**src/rtl/cpu_pkg.sv**
```systemverilog
// Shared CPU encodings, datapath widths and the EX/MEM payload layout.
package cpu_pkg;

  localparam int unsigned DATA_W = 8;
  localparam int unsigned REG_W  = 4;
  localparam int unsigned OP_W   = 4;

  typedef enum logic [OP_W-1:0] {
    OP_ADD  = 4'h0,
    OP_SUB  = 4'h1,
    OP_AND  = 4'h2,
    OP_OR   = 4'h3,
    OP_XOR  = 4'h4,
    OP_SLL  = 4'h5,
    OP_SRL  = 4'h6,
    OP_SLT  = 4'h7,
    OP_LW   = 4'h8,
    OP_SW   = 4'h9,
    OP_BEQ  = 4'hA,
    OP_BNE  = 4'hB,
    OP_JMP  = 4'hC,
    OP_MOV  = 4'hD,
    OP_NOP  = 4'hE,
    OP_HALT = 4'hF
  } opcode_t;

  typedef enum logic {
    ST_RUN    = 1'b0,
    ST_HALTED = 1'b1
  } state_t;

  typedef struct packed {
    logic              valid;
    logic [DATA_W-1:0] alu_result;
    logic [DATA_W-1:0] store_data;
    logic [REG_W-1:0]  rd;
    logic              writemem;
    logic              readmem;
    logic              regwrite;
    logic              redirect;
    logic [DATA_W-1:0] redirect_pc;
  } ex_mem_t;

endpackage

```
**src/rtl/ex_alu.sv**
```systemverilog
// Combinational 8-bit ALU; control-flow and no-op codes produce zero.
module ex_alu
  import cpu_pkg::*;
(
  input  logic [OP_W-1:0]   op,
  input  logic [DATA_W-1:0] a,
  input  logic [DATA_W-1:0] b,
  input  logic              sign,
  output logic [DATA_W-1:0] result
);

  logic slt_bit;

  // Set-less-than in either signed or unsigned interpretation.
  always_comb begin
    slt_bit = sign ? ($signed(a) < $signed(b)) : (a < b);
  end

  // Operation select; arithmetic wraps modulo 2^DATA_W.
  always_comb begin
    result = '0;
    case (opcode_t'(op))
      OP_ADD, OP_LW, OP_SW: result = a + b;
      OP_SUB:               result = a - b;
      OP_AND:               result = a & b;
      OP_OR:                result = a | b;
      OP_XOR:               result = a ^ b;
      OP_SLL:               result = a << b[2:0];
      OP_SRL:               result = a >> b[2:0];
      OP_SLT:               result = DATA_W'(slt_bit);
      OP_MOV:               result = b;
      default:              result = '0;
    endcase
  end

endmodule

```
**src/rtl/ex_stage.sv**
```systemverilog
// Execute stage: forwarding, ALU, branch resolution, HALT FSM and EX/MEM register.
module ex_stage
  import cpu_pkg::*;
(
  input  logic              clk,
  input  logic              rst_n,
  input  logic              in_valid,
  input  logic              stall,
  input  logic              flush,
  input  logic [OP_W-1:0]   opcode,
  input  logic [DATA_W-1:0] value,
  input  logic [REG_W-1:0]  rs,
  input  logic [REG_W-1:0]  rt,
  input  logic [REG_W-1:0]  rd,
  input  logic              imm_flag,
  input  logic              sign_flag,
  input  logic [DATA_W-1:0] label_value,
  input  logic              writemem,
  input  logic              readmem,
  input  logic              regwrite,
  input  logic [DATA_W-1:0] rs_data,
  input  logic [DATA_W-1:0] rt_data,
  output logic              out_valid,
  output logic [DATA_W-1:0] alu_result,
  output logic [DATA_W-1:0] store_data,
  output logic [REG_W-1:0]  rd_out,
  output logic              writemem_out,
  output logic              readmem_out,
  output logic              regwrite_out,
  output logic              redirect,
  output logic [DATA_W-1:0] redirect_pc,
  output logic              halted
);

  state_t            state, state_next;
  ex_mem_t           q, d;
  logic              halted_next;
  logic [DATA_W-1:0] fwd_a, fwd_rt, op_b, alu_out;
  logic [OP_W-1:0]   alu_op;
  logic              fwd_ok, is_mem, is_branch, taken;
  opcode_t           op;

  assign op = opcode_t'(opcode);

  // Bypass from EX/MEM when it holds a non-load result for the same nonzero register.
  always_comb begin
    fwd_ok = q.valid && q.regwrite && !q.readmem;
    fwd_a  = (fwd_ok && (q.rd == rs) && (rs != '0)) ? q.alu_result : rs_data;
    fwd_rt = (fwd_ok && (q.rd == rt) && (rt != '0)) ? q.alu_result : rt_data;
  end

  // Operand B and branch decode; loads/stores always add the offset.
  always_comb begin
    is_mem    = (op == OP_LW) || (op == OP_SW);
    is_branch = (op == OP_BEQ) || (op == OP_BNE) || (op == OP_JMP);
    op_b      = (imm_flag || is_mem) ? value : fwd_rt;
    alu_op    = opcode;
    taken     = 1'b0;
    case (op)
      OP_BEQ:  taken = (fwd_a == fwd_rt);
      OP_BNE:  taken = (fwd_a != fwd_rt);
      OP_JMP:  taken = 1'b1;
      default: taken = 1'b0;
    endcase
  end

  ex_alu u_alu (
    .op     (alu_op),
    .a      (fwd_a),
    .b      (op_b),
    .sign   (sign_flag),
    .result (alu_out)
  );

  // Next-state and next EX/MEM contents: flush bubbles, stall holds, else capture.
  always_comb begin
    state_next = state;
    d          = q;
    if (flush) begin
      d.valid    = 1'b0;
      d.writemem = 1'b0;
      d.readmem  = 1'b0;
      d.regwrite = 1'b0;
      d.redirect = 1'b0;
    end else if (!stall) begin
      d.valid    = 1'b0;
      d.writemem = 1'b0;
      d.readmem  = 1'b0;
      d.regwrite = 1'b0;
      d.redirect = 1'b0;
      if ((state == ST_RUN) && in_valid) begin
        if (op == OP_HALT) begin
          state_next = ST_HALTED;
        end else if (op != OP_NOP) begin
          d.valid      = 1'b1;
          d.alu_result = alu_out;
          d.store_data = fwd_rt;
          d.rd         = rd;
          d.writemem   = writemem && !is_branch;
          d.readmem    = readmem && !is_branch;
          d.regwrite   = regwrite && !is_branch && (op != OP_SW);
          d.redirect   = taken;
          if (is_branch) d.redirect_pc = label_value;
        end
      end
    end
    halted_next = (state_next == ST_HALTED);
  end

  // State and EX/MEM register with asynchronous clear.
  always_ff @(posedge clk or negedge rst_n) begin
    if (!rst_n) begin
      state  <= ST_RUN;
      q      <= '0;
      halted <= 1'b0;
    end else begin
      state  <= state_next;
      q      <= d;
      halted <= halted_next;
    end
  end

  assign out_valid    = q.valid;
  assign alu_result   = q.alu_result;
  assign store_data   = q.store_data;
  assign rd_out       = q.rd;
  assign writemem_out = q.writemem;
  assign readmem_out  = q.readmem;
  assign regwrite_out = q.regwrite;
  assign redirect     = q.redirect;
  assign redirect_pc  = q.redirect_pc;

endmodule

```
**config.mk**
```make
export PLATFORM = ihp-sg13g2
export DESIGN_NAME = ex_stage
export DESIGN_NICKNAME = d
export VERILOG_FILES = /design/src/rtl/cpu_pkg.sv /design/src/rtl/ex_alu.sv /design/src/rtl/ex_stage.sv
export SDC_FILE = /design/constraint.sdc
export NUM_CORES = 1
export LEC_CHECK = 0
export ABC_AREA = 0
export BUFFER_PORTS_ARGS = -buffer_cell sg13g2_buf_2
export CORE_ASPECT_RATIO = 1.2
export CORE_MARGIN = 18
export CORE_UTILIZATION = 30
export CTS_CLUSTER_DIAMETER = 120
export CTS_CLUSTER_SIZE = 5
export DETAILED_ROUTE_END_ITERATION = 7
export PLACE_DENSITY_LB_ADDON = 0.15
export SYNTH_ARGS = -nofsm -noshare
export SYNTH_HDL_FRONTEND = slang
export SYNTH_SLANG_ARGS = --single-unit
```
**constraint.sdc**
```tcl
create_clock -name clk -period 3.52 [get_ports clk]
set_input_delay 0.528 -clock clk [delete_from_list [all_inputs] [get_ports clk]]
set_output_delay 0.528 -clock clk [all_outputs]
set_load 0.02 [all_outputs]
```
==> tab_implementation.tex, run 1 <==
\begin{tabular}{lr}
\hline
Metric & Value \\
\hline
\multicolumn{2}{l}{\textbf{Outcome}} \\
\quad Outcome & completed \\
\multicolumn{2}{l}{\textbf{Power and ir drop}} \\
\quad Power Density & about 190 nW/um2 \\
\quad Sw Share & $\sim$30\% \\
\quad Leak Pwr & between 0.8 and 0.9 uW \\
\quad Power share of the combinational group & between 30\% and 40\% \\
\quad Sequential share of power & a little under half \\
\quad Power share of the clock group & between 20 and 25\% \\
\quad IR drop worst, VDD & $\sim$1500 uV \\
\quad NetSw & between 400 and 500 uW \\
\quad Cell Int Power & roughly 990 uW \\
\multicolumn{2}{l}{\textbf{Routing}} \\
\quad Routed length on Metal2 & around 10000 um \\
\quad Routed via count & 4085 \\
\quad WL Metal3 & about 8600 um \\
\quad Metal4 routed WL & 1214 um \\
\quad Detailed-route wire length per cell & approximately 34 um \\
\quad Routed WL & between 20000 and 25000 um \\
\quad DRC & 0 \\
\quad Total iterations of the first detailed-routing run & 5 \\
\quad Number of nets still failing antenna checks after routing & 0 \\
\quad Number of vias per cell after detailed routing & roughly 7 \\
\quad Initial detailed-routing violation count & around 350 \\
\multicolumn{2}{l}{\textbf{Timing}} \\
\quad Maximum frequency from static timing analysis & 338.7 MHz \\
\quad Number of slew-limit violations in the final report & 0 \\
\quad Number of failing hold endpoints at the final stage & 0 \\
\quad Portion of the clock cycle consumed by the worst path in the final layout & a little over four fifths \\
\quad Unrepaired setup endpoints after global routing & no \\
\quad Final critical delay including setup and external delays & approximately 3.0 ns \\
\quad Setup total negative slack & 0 ns \\
\quad Number of max-fanout violations in the final report & 0 \\
\quad Final number of setup-violating endpoints & 0 \\
\quad Transition time at the pin with the least slew margin & 0.5119 ns \\
\quad Worst Skew & around 0.0038 ns \\
\quad Post-route worst setup slack & 0.5677 ns \\
\quad Worst slew slack as a fraction of its limit & 79.59\% \\
\multicolumn{2}{l}{\textbf{Final layout}} \\
\quad Post-route cell area & about 7500 um2 \\
\quad Final standard cell utilization of the core & 35.25\% \\
\quad Footprint of the multi-input gates & approximately 4400 um2 \\
\quad Cell Count, Final, Fillers Out & about 600 \\
\quad Fraction of layout instances using a drive strength above 1 & a little under a fifth \\
\quad Area taken by flip-flops and latches & 1666 um2 \\
\quad Antenna fix cells & 0 \\
\quad Area delta synth->final & 15.20\% \\
\quad Number of nets in the finished design & about 650 \\
\quad Fillers & 1470 \\
\multicolumn{2}{l}{\textbf{Clocking}} \\
\quad Clock root buffer master & sg13g2\_buf\_8 \\
\quad \# resized after CTS & 0 \\
\quad Number of buffers on the longest clock path & 2 \\
\quad Number of H-tree levels & 3 \\
\quad \# Post-CTS Setup Buffers & 0 \\
\quad Number of sinks driven by the clock tree & 34 \\
\quad Clock transition time at the flip-flop clock pins of the worst setup and hold paths & around 0.03 ns \\
\quad Clock latency of the later-clocked register in the worst-skew pair & 0.17 ns \\
\quad CTS Buf Count & 9 \\
\quad CTS tree & built \\
\quad CTS Hold Buffers Added & 0 \\
\multicolumn{2}{l}{\textbf{GRT}} \\
\quad Largest net degree at the start of global routing & 9 \\
\quad Global route overflow & 0 \\
\quad Number of antenna violations at the first check in global routing & 0 \\
\quad First-pass GRT wire length & roughly 30000 um \\
\quad Number of global-route vias before repair & roughly 4100 \\
\quad Total Routing Usage GR & under 10\% \\
\multicolumn{2}{l}{\textbf{Die}} \\
\quad Area of the core & around 21000 um2 \\
\quad Chip width & 170.4 um \\
\quad Effective utilization at floorplan & $\sim$31\% \\
\quad Tap Cells & 0 \\
\quad Row count & 42 \\
\quad Vertical extent of the die & around 200 um \\
\quad Ports placed on the boundary & between 90 and 100 \\
\quad Full die area & between 30000 and 40000 um2 \\
\multicolumn{2}{l}{\textbf{Worst setup path}} \\
\quad Worst Path Class, Setup & in2reg \\
\quad Kind of end point of the critical path & flop \\
\quad Startpoint kind of the worst setup timing path & primary input \\
\quad Arrival time of data at the critical path endpoint & 3.01 ns \\
\quad Largest fanout on the critical path & 8 \\
\quad Data required time of the critical path & 3.58 ns \\
\multicolumn{2}{l}{\textbf{Place}} \\
\quad Global placer's final weighted congestion & roughly 0.51 \\
\quad Placed instance count & between 500 and 600 \\
\quad Pre-CTS setup slack & $\sim$0.47 ns \\
\quad Placed Instance Area & just over 7000 um2 \\
\quad Half-perimeter wire length after placement & $\sim$17000 um \\
\quad Port Buffer Count & 91 \\
\multicolumn{2}{l}{\textbf{Min path}} \\
\quad Worst min-delay path category & reg2reg \\
\multicolumn{2}{l}{\textbf{Yosys}} \\
\quad Top-area cell type share of the netlist area & approximately a quarter \\
\quad Library cell with the largest summed area after synthesis & sg13g2\_dfrbpq\_1 \\
\quad Most used flip-flop cell after synthesis & sg13g2\_dfrbpq\_1 \\
\quad Most frequent cell after synthesis & sg13g2\_o21ai\_1 \\
\quad Number of storage elements in the synthesis netlist & 34 \\
\quad Mean area per synthesized cell & around 13 um2 \\
\quad Syn nets & around 560 \\
\quad Ranking of synthesized cells by instance count & 59 x sg13g2\_o21ai\_1, 42 x sg13g2\_nand2\_1, 40 x sg13g2\_mux2\_1 \\
\quad Post-synthesis cell type count & 36 \\
\quad Fraction of the yosys area taken by sequential cells & 25.60\% \\
\quad Mapped cell area & 6506 um2 \\
\quad Dominant cells by area after synthesis & sg13g2\_dfrbpq\_1 26\%, sg13g2\_mux2\_1 11\%, sg13g2\_o21ai\_1 8.2\% \\
\quad Gate Count Post-Synth & between 400 and 500 \\
\quad Syn. warnings & 1 \\
\multicolumn{2}{l}{\textbf{Job}} \\
\quad Maximum capacitance violations & 0 \\
\hline
\end{tabular}
[stage by stage]
stage                     power [uW]  hold WS (ns)
after floorplan                930.0        0.3212
after global placement          1098        0.2797
after detailed placement        1098        0.2893
after CTS                       1412        0.2921
after global routing            1477        0.3154
final                           1405        0.2881
[per-layer routing]
layer / up-vias / share of wire [%] / track usage [%]
Metal5: - / 0.11 / 0
Metal2: 1949 / 51 / 20.56
Metal4: 2 / 6.1 / 0.3209
Metal1: 1994 / - / -
Metal3: 140 / 43 / 11.74
[worst paths after layout]
kind	slack, ns	to	depth (start not counted)	startpoint
worst max-delay path	0.57	alu_result[1]$_DFFE_PN0P_	15	rt[0]
max in group asynchronous	2.21	store_data[5]$_DFFE_PN0P_	4	rst_n
worst min register to register	0.29	redirect$_DFFE_PN0P_	2	redirect$_DFFE_PN0P_
min in group asynchronous	0.57	store_data[7]$_DFFE_PN0P_	1	rst_n
worst min-delay path	0.29	redirect$_DFFE_PN0P_	2	redirect$_DFFE_PN0P_
worst max register to register	0.57	alu_result[1]$_DFFE_PN0P_	14	out_valid$_DFFE_PN0P_
[placed cells by master (no fill, tap or decap), types with 3 or more instances in the layout]
cell type / netlist / routed
sg13g2_buf_2: 9 / 91
sg13g2_o21ai_1: 59 / 59
sg13g2_nand2_1: 42 / 42
sg13g2_mux2_1: 40 / 40
sg13g2_nor2_1: 39 / 39
sg13g2_buf_1: 33 / 35
sg13g2_dfrbpq_1: 34 / 34
sg13g2_a21oi_1: 32 / 32
sg13g2_inv_1: 19 / 25
sg13g2_nand3_1: 22 / 22
sg13g2_a221oi_1: 21 / 21
sg13g2_and2_1: 18 / 18
sg13g2_a22oi_1: 17 / 17
sg13g2_xor2_1: 16 / 16
sg13g2_xnor2_1: 16 / 16
sg13g2_nor3_1: 11 / 11
sg13g2_buf_8: 0 / 9
sg13g2_a21o_1: 8 / 8
sg13g2_nor4_1: 8 / 8
sg13g2_nand2b_1: 8 / 8
sg13g2_nor2b_1: 7 / 7
sg13g2_or2_1: 6 / 6
sg13g2_nand4_1: 6 / 6
sg13g2_nand3b_1: 3 / 3
sg13g2_nand2_2: 3 / 3
[power groups by stage]
stage | Sequential (uW) | Combinational [uW] | Clock, uW
floorplan | 692 | 238 | 0
global placement | 662 | 436 | 0
detailed placement | 664 | 434 | 0
CTS | 660 | 437 | 315
global route | 667 | 476 | 334
finish | 658 | 436 | 311
[critical path, cell delays in order]
cell             delay (ns)
sg13g2_buf_2           0.06
sg13g2_xor2_1          0.11
sg13g2_nor4_2          0.29
sg13g2_nand2_2         0.26
sg13g2_a221oi_1        0.22
sg13g2_buf_1           0.20
sg13g2_buf_1           0.21
sg13g2_buf_1           0.17
sg13g2_buf_1           0.17
sg13g2_a21oi_1         0.14
sg13g2_mux2_1          0.15
sg13g2_mux2_1          0.14
sg13g2_a221oi_1        0.13
sg13g2_o21ai_1         0.10
sg13g2_mux2_1          0.13
[registers in the layout (all words and copies together) (netlist names)]
signal	cells
alu_result	8
redirect	1
state	1
redirect_pc	8
rd_out	4
out_valid	1
readmem_out	1
regwrite_out	1
writemem_out	1
store_data	8
[cell type report]
type                            instances  share of cell area, %
Inverter                               19                  1.380
Multi-Input combinational cell        401                  58.73
Timing Repair Buffer                  126                  14.40
Sequential cell                        34                  22.22
Clock inverter                          6                 0.4357
Clock buffer                            9                  2.832
[logic make-up (layout without fill, tap and decap cells)]
kind of cell	Yosys count	count (layout)	synth area share (%)
flip-flops	34	34	25.60
XOR/XNOR	32	32	7.140
multiplexers	42	42	12.33
AND/OR/NAND/NOR	187	187	25.74
AO/OA/AOI/OAI	140	140	22.44
buffers and inverters	62	160	6.749
Note: power is estimated with default switching activity, not from simulation.
==> run 2, diff against run 1 <==
==> constraint.sdc (replaced) <==
create_clock -name clk -period 2.8 [get_ports clk]
set_input_delay 0.42 -clock clk [delete_from_list [all_inputs] [get_ports clk]]
set_output_delay 0.42 -clock clk [all_outputs]
set_load 0.02 [all_outputs]
==> run 2 against run 1 <==
Compared with the run above: count of clock-buffer cells in the layout stayed put; hold slack worse by 0.0014 ns; clock power is 25% higher; final area is 2.4% higher; largest power group unchanged.
==> tab_implementation.tex, run 2 (synthesized netlist as in run 1, its figures left out) <==
\begin{tabular}{lr}
\hline
Metric & Value \\
\hline
\multicolumn{2}{l}{\textbf{Outcome}} \\
\quad Outcome & completed \\
\multicolumn{2}{l}{\textbf{Place}} \\
\quad Placed instance count & 601 (+3.6\%) \\
\quad Global placer's final weighted congestion & 0.4911 (-3.4\%) \\
\quad Half-perimeter wire length after placement & 17000 um (+1.8\%) \\
\quad Pre-CTS setup slack & 0.1504 ns (-0.3156 ns) \\
\quad Port Buffer Count & 91 (unchanged) \\
\multicolumn{2}{l}{\textbf{Clocking}} \\
\quad Clock root buffer master & sg13g2\_buf\_8 \\
\quad CTS tree & built \\
\quad Number of H-tree levels & 3 (unchanged) \\
\quad Clock transition time at the flip-flop clock pins of the worst setup and hold paths & 0.03 ns (about the same) \\
\quad Number of sinks driven by the clock tree & 34 (unchanged) \\
\quad CTS Buf Count & 9 (unchanged) \\
\quad Number of buffers on the longest clock path & 2 (unchanged) \\
\quad Clock latency of the later-clocked register in the worst-skew pair & 0.17 ns (about the same) \\
\multicolumn{2}{l}{\textbf{Timing}} \\
\quad Worst slew slack as a fraction of its limit & 80.04\% (+0.46 points) \\
\quad Setup total negative slack & 0 ns (unchanged) \\
\quad Transition time at the pin with the least slew margin & 0.5004 ns (-0.01145 ns) \\
\quad Worst Skew & 0.006044 ns (+0.002253 ns) \\
\quad Final number of setup-violating endpoints & 0 (unchanged) \\
\quad Number of slew-limit violations in the final report & 0 (unchanged) \\
\quad Post-route worst setup slack & 0.2844 ns (-0.2833 ns) \\
\quad Portion of the clock cycle consumed by the worst path in the final layout & between 80\% and 90\% \\
\quad Number of failing hold endpoints at the final stage & 0 (unchanged) \\
\quad Final critical delay including setup and external delays & between 2 and 3 ns \\
\quad Maximum frequency from static timing analysis & slightly below 400 MHz \\
\quad Number of max-fanout violations in the final report & 0 (unchanged) \\
\quad Unrepaired setup endpoints after global routing & no \\
\multicolumn{2}{l}{\textbf{Die}} \\
\quad Effective utilization at floorplan & 30.60\% (unchanged) \\
\quad Full die area & 33630 um2 (unchanged) \\
\quad Ports placed on the boundary & 92 (unchanged) \\
\quad Chip width & 170.4 um (unchanged) \\
\quad Vertical extent of the die & 197.3 um (unchanged) \\
\quad Row count & 42 (unchanged) \\
\quad Area of the core & 21260 um2 (unchanged) \\
\quad Tap Cells & 0 (unchanged) \\
\multicolumn{2}{l}{\textbf{Worst setup path}} \\
\quad Worst Path Class, Setup & in2reg \\
\quad Data required time of the critical path & 2.84 ns (-0.74 ns) \\
\quad Startpoint kind of the worst setup timing path & primary input \\
\quad Kind of end point of the critical path & flop \\
\quad Arrival time of data at the critical path endpoint & 2.56 ns (-0.45 ns) \\
\quad Largest fanout on the critical path & 6 (-2) \\
\multicolumn{2}{l}{\textbf{GRT}} \\
\quad Total Routing Usage GR & 8.058\% (+0.14 points) \\
\quad Number of global-route vias before repair & 4142 (+0.12\%) \\
\quad Largest net degree at the start of global routing & 9 (unchanged) \\
\quad Global route overflow & 0 (unchanged) \\
\quad Number of antenna violations at the first check in global routing & 0 (unchanged) \\
\quad First-pass GRT wire length & 30260 um (+1.4\%) \\
\multicolumn{2}{l}{\textbf{Final layout}} \\
\quad Fraction of layout instances using a drive strength above 1 & 19.29\% (+0.46 points) \\
\quad Cell Count, Final, Fillers Out & 617 (+3.7\%) \\
\quad Antenna fix cells & 0 (unchanged) \\
\quad Commonest cells after routing, fill and taps aside & 97 x sg13g2\_buf\_2, 59 x sg13g2\_o21ai\_1, 50 x sg13g2\_buf\_1, 42 x sg13g2\_nand2\_1, 40 x sg13g2\_mux2\_1 \\
\quad Leading cell type in the layout, fill and taps excluded & sg13g2\_buf\_2 \\
\quad Number of nets in the finished design & 671 (+3.4\%) \\
\quad Area delta synth->final & 17.93\% \\
\multicolumn{2}{l}{\textbf{Min path}} \\
\quad Worst min-delay path category & reg2reg \\
\multicolumn{2}{l}{\textbf{Routing}} \\
\quad Detailed-route wire length per cell & 33.00 um (-2.0\%) \\
\quad DRC & 0 (unchanged) \\
\quad Number of vias per cell after detailed routing & 6.815 (-0.73\%) \\
\quad Routed WL & 20360 um (+1.7\%) \\
\quad Initial detailed-routing violation count & 317 (-10\%) \\
\quad Routed via count & 4205 (+2.9\%) \\
\quad Number of nets still failing antenna checks after routing & 0 (unchanged) \\
\quad Total iterations of the first detailed-routing run & 5 (unchanged) \\
\multicolumn{2}{l}{\textbf{Job}} \\
\quad Maximum capacitance violations & 0 (unchanged) \\
\multicolumn{2}{l}{\textbf{Power and ir drop}} \\
\quad Leak Pwr & 0.8769 uW (-0.55\%) \\
\quad Power Density & 231.4 nW/um2 (+23\%) \\
\quad IR drop worst, VDD & 5859 uV (+280\%) \\
\hline
\end{tabular}
run 2: cell types whose count changed in the layout (fill, tap and decap cells not counted):
cell | previous run | this run
sg13g2_buf_4 | 0 | 1
sg13g2_buf_1 | 35 | 50
sg13g2_buf_2 | 91 | 97
run 2: routing by layer:
layer	global-route usage (%)	wire (um)
Metal5	0	28
Metal2	21.83	11110
Metal3	11.18	8176
Metal4	0.4278	1052
run 2: where the power goes:
group          total, uW  switching [uW]  internal (uW)
logic                558             325            233
registers            828            54.8            773
clock network        390             147            242
run 2: area by class of cell:
| cell class | instances | area [um2] |
|---|---|---|
| fillers | 1453 | 13590 |
| multi-input cells | 401 | 4402 |
| flip-flops and latches | 34 | 1666 |
| repair buffers | 148 | 1257 |
| clock buffers | 9 | 212.3 |
| inverters | 19 | 103.4 |
| clock inverters | 6 | 32.66 |
run 2: stage by stage:
step           hold slack (ns)  area, um2  total power [uW]  util, %
2_1_floorplan           0.3212       6506              1169        -
3_3_place_gp            0.2831       7414              1387    34.87
3_5_place_dp            0.2820       7414              1388    34.87
4_1_cts                 0.2893       7659              1782    36.02
5_1_grt                 0.3048       7673              1864    36.09
6_report                0.2867       7673              1776    36.09
run 2: timing repair:
| action | CTS | global route |
|---|---|---|
| hold buffers | 0 | 0 |
| setup buffers | 0 | 1 |
| endpoints found under the hold margin | 0 | 0 |
| resized for setup | 0 | 0 |
| endpoints found under the setup margin | 0 | 1 |
run 2: final timing paths:
path | from | endpoint | slack (ns) | depth (start not counted)
worst max-delay path | rt[0] | alu_result[7]$_DFFE_PN0P_ | 0.28 | 13
worst min-delay path | redirect$_DFFE_PN0P_ | redirect$_DFFE_PN0P_ | 0.29 | 2
worst max register to register | readmem_out$_DFFE_PN0P_ | alu_result[7]$_DFFE_PN0P_ | 0.30 | 13
worst min register to register | redirect$_DFFE_PN0P_ | redirect$_DFFE_PN0P_ | 0.29 | 2
max in group asynchronous | rst_n | store_data[5]$_DFFE_PN0P_ | 1.72 | 3
min in group asynchronous | rst_n | store_data[7]$_DFFE_PN0P_ | 0.48 | 1
run 2: critical path, stage by stage:
cell	delay [ns]
sg13g2_buf_2	0.06
sg13g2_xor2_1	0.11
sg13g2_or4_1	0.30
sg13g2_o21ai_1	0.16
sg13g2_nand3_1	0.22
sg13g2_o21ai_1	0.19
sg13g2_o21ai_1	0.18
sg13g2_a221oi_1	0.26
sg13g2_nor4_1	0.10
sg13g2_nor4_1	0.21
sg13g2_xnor2_1	0.15
sg13g2_a221oi_1	0.10
sg13g2_a22oi_1	0.10
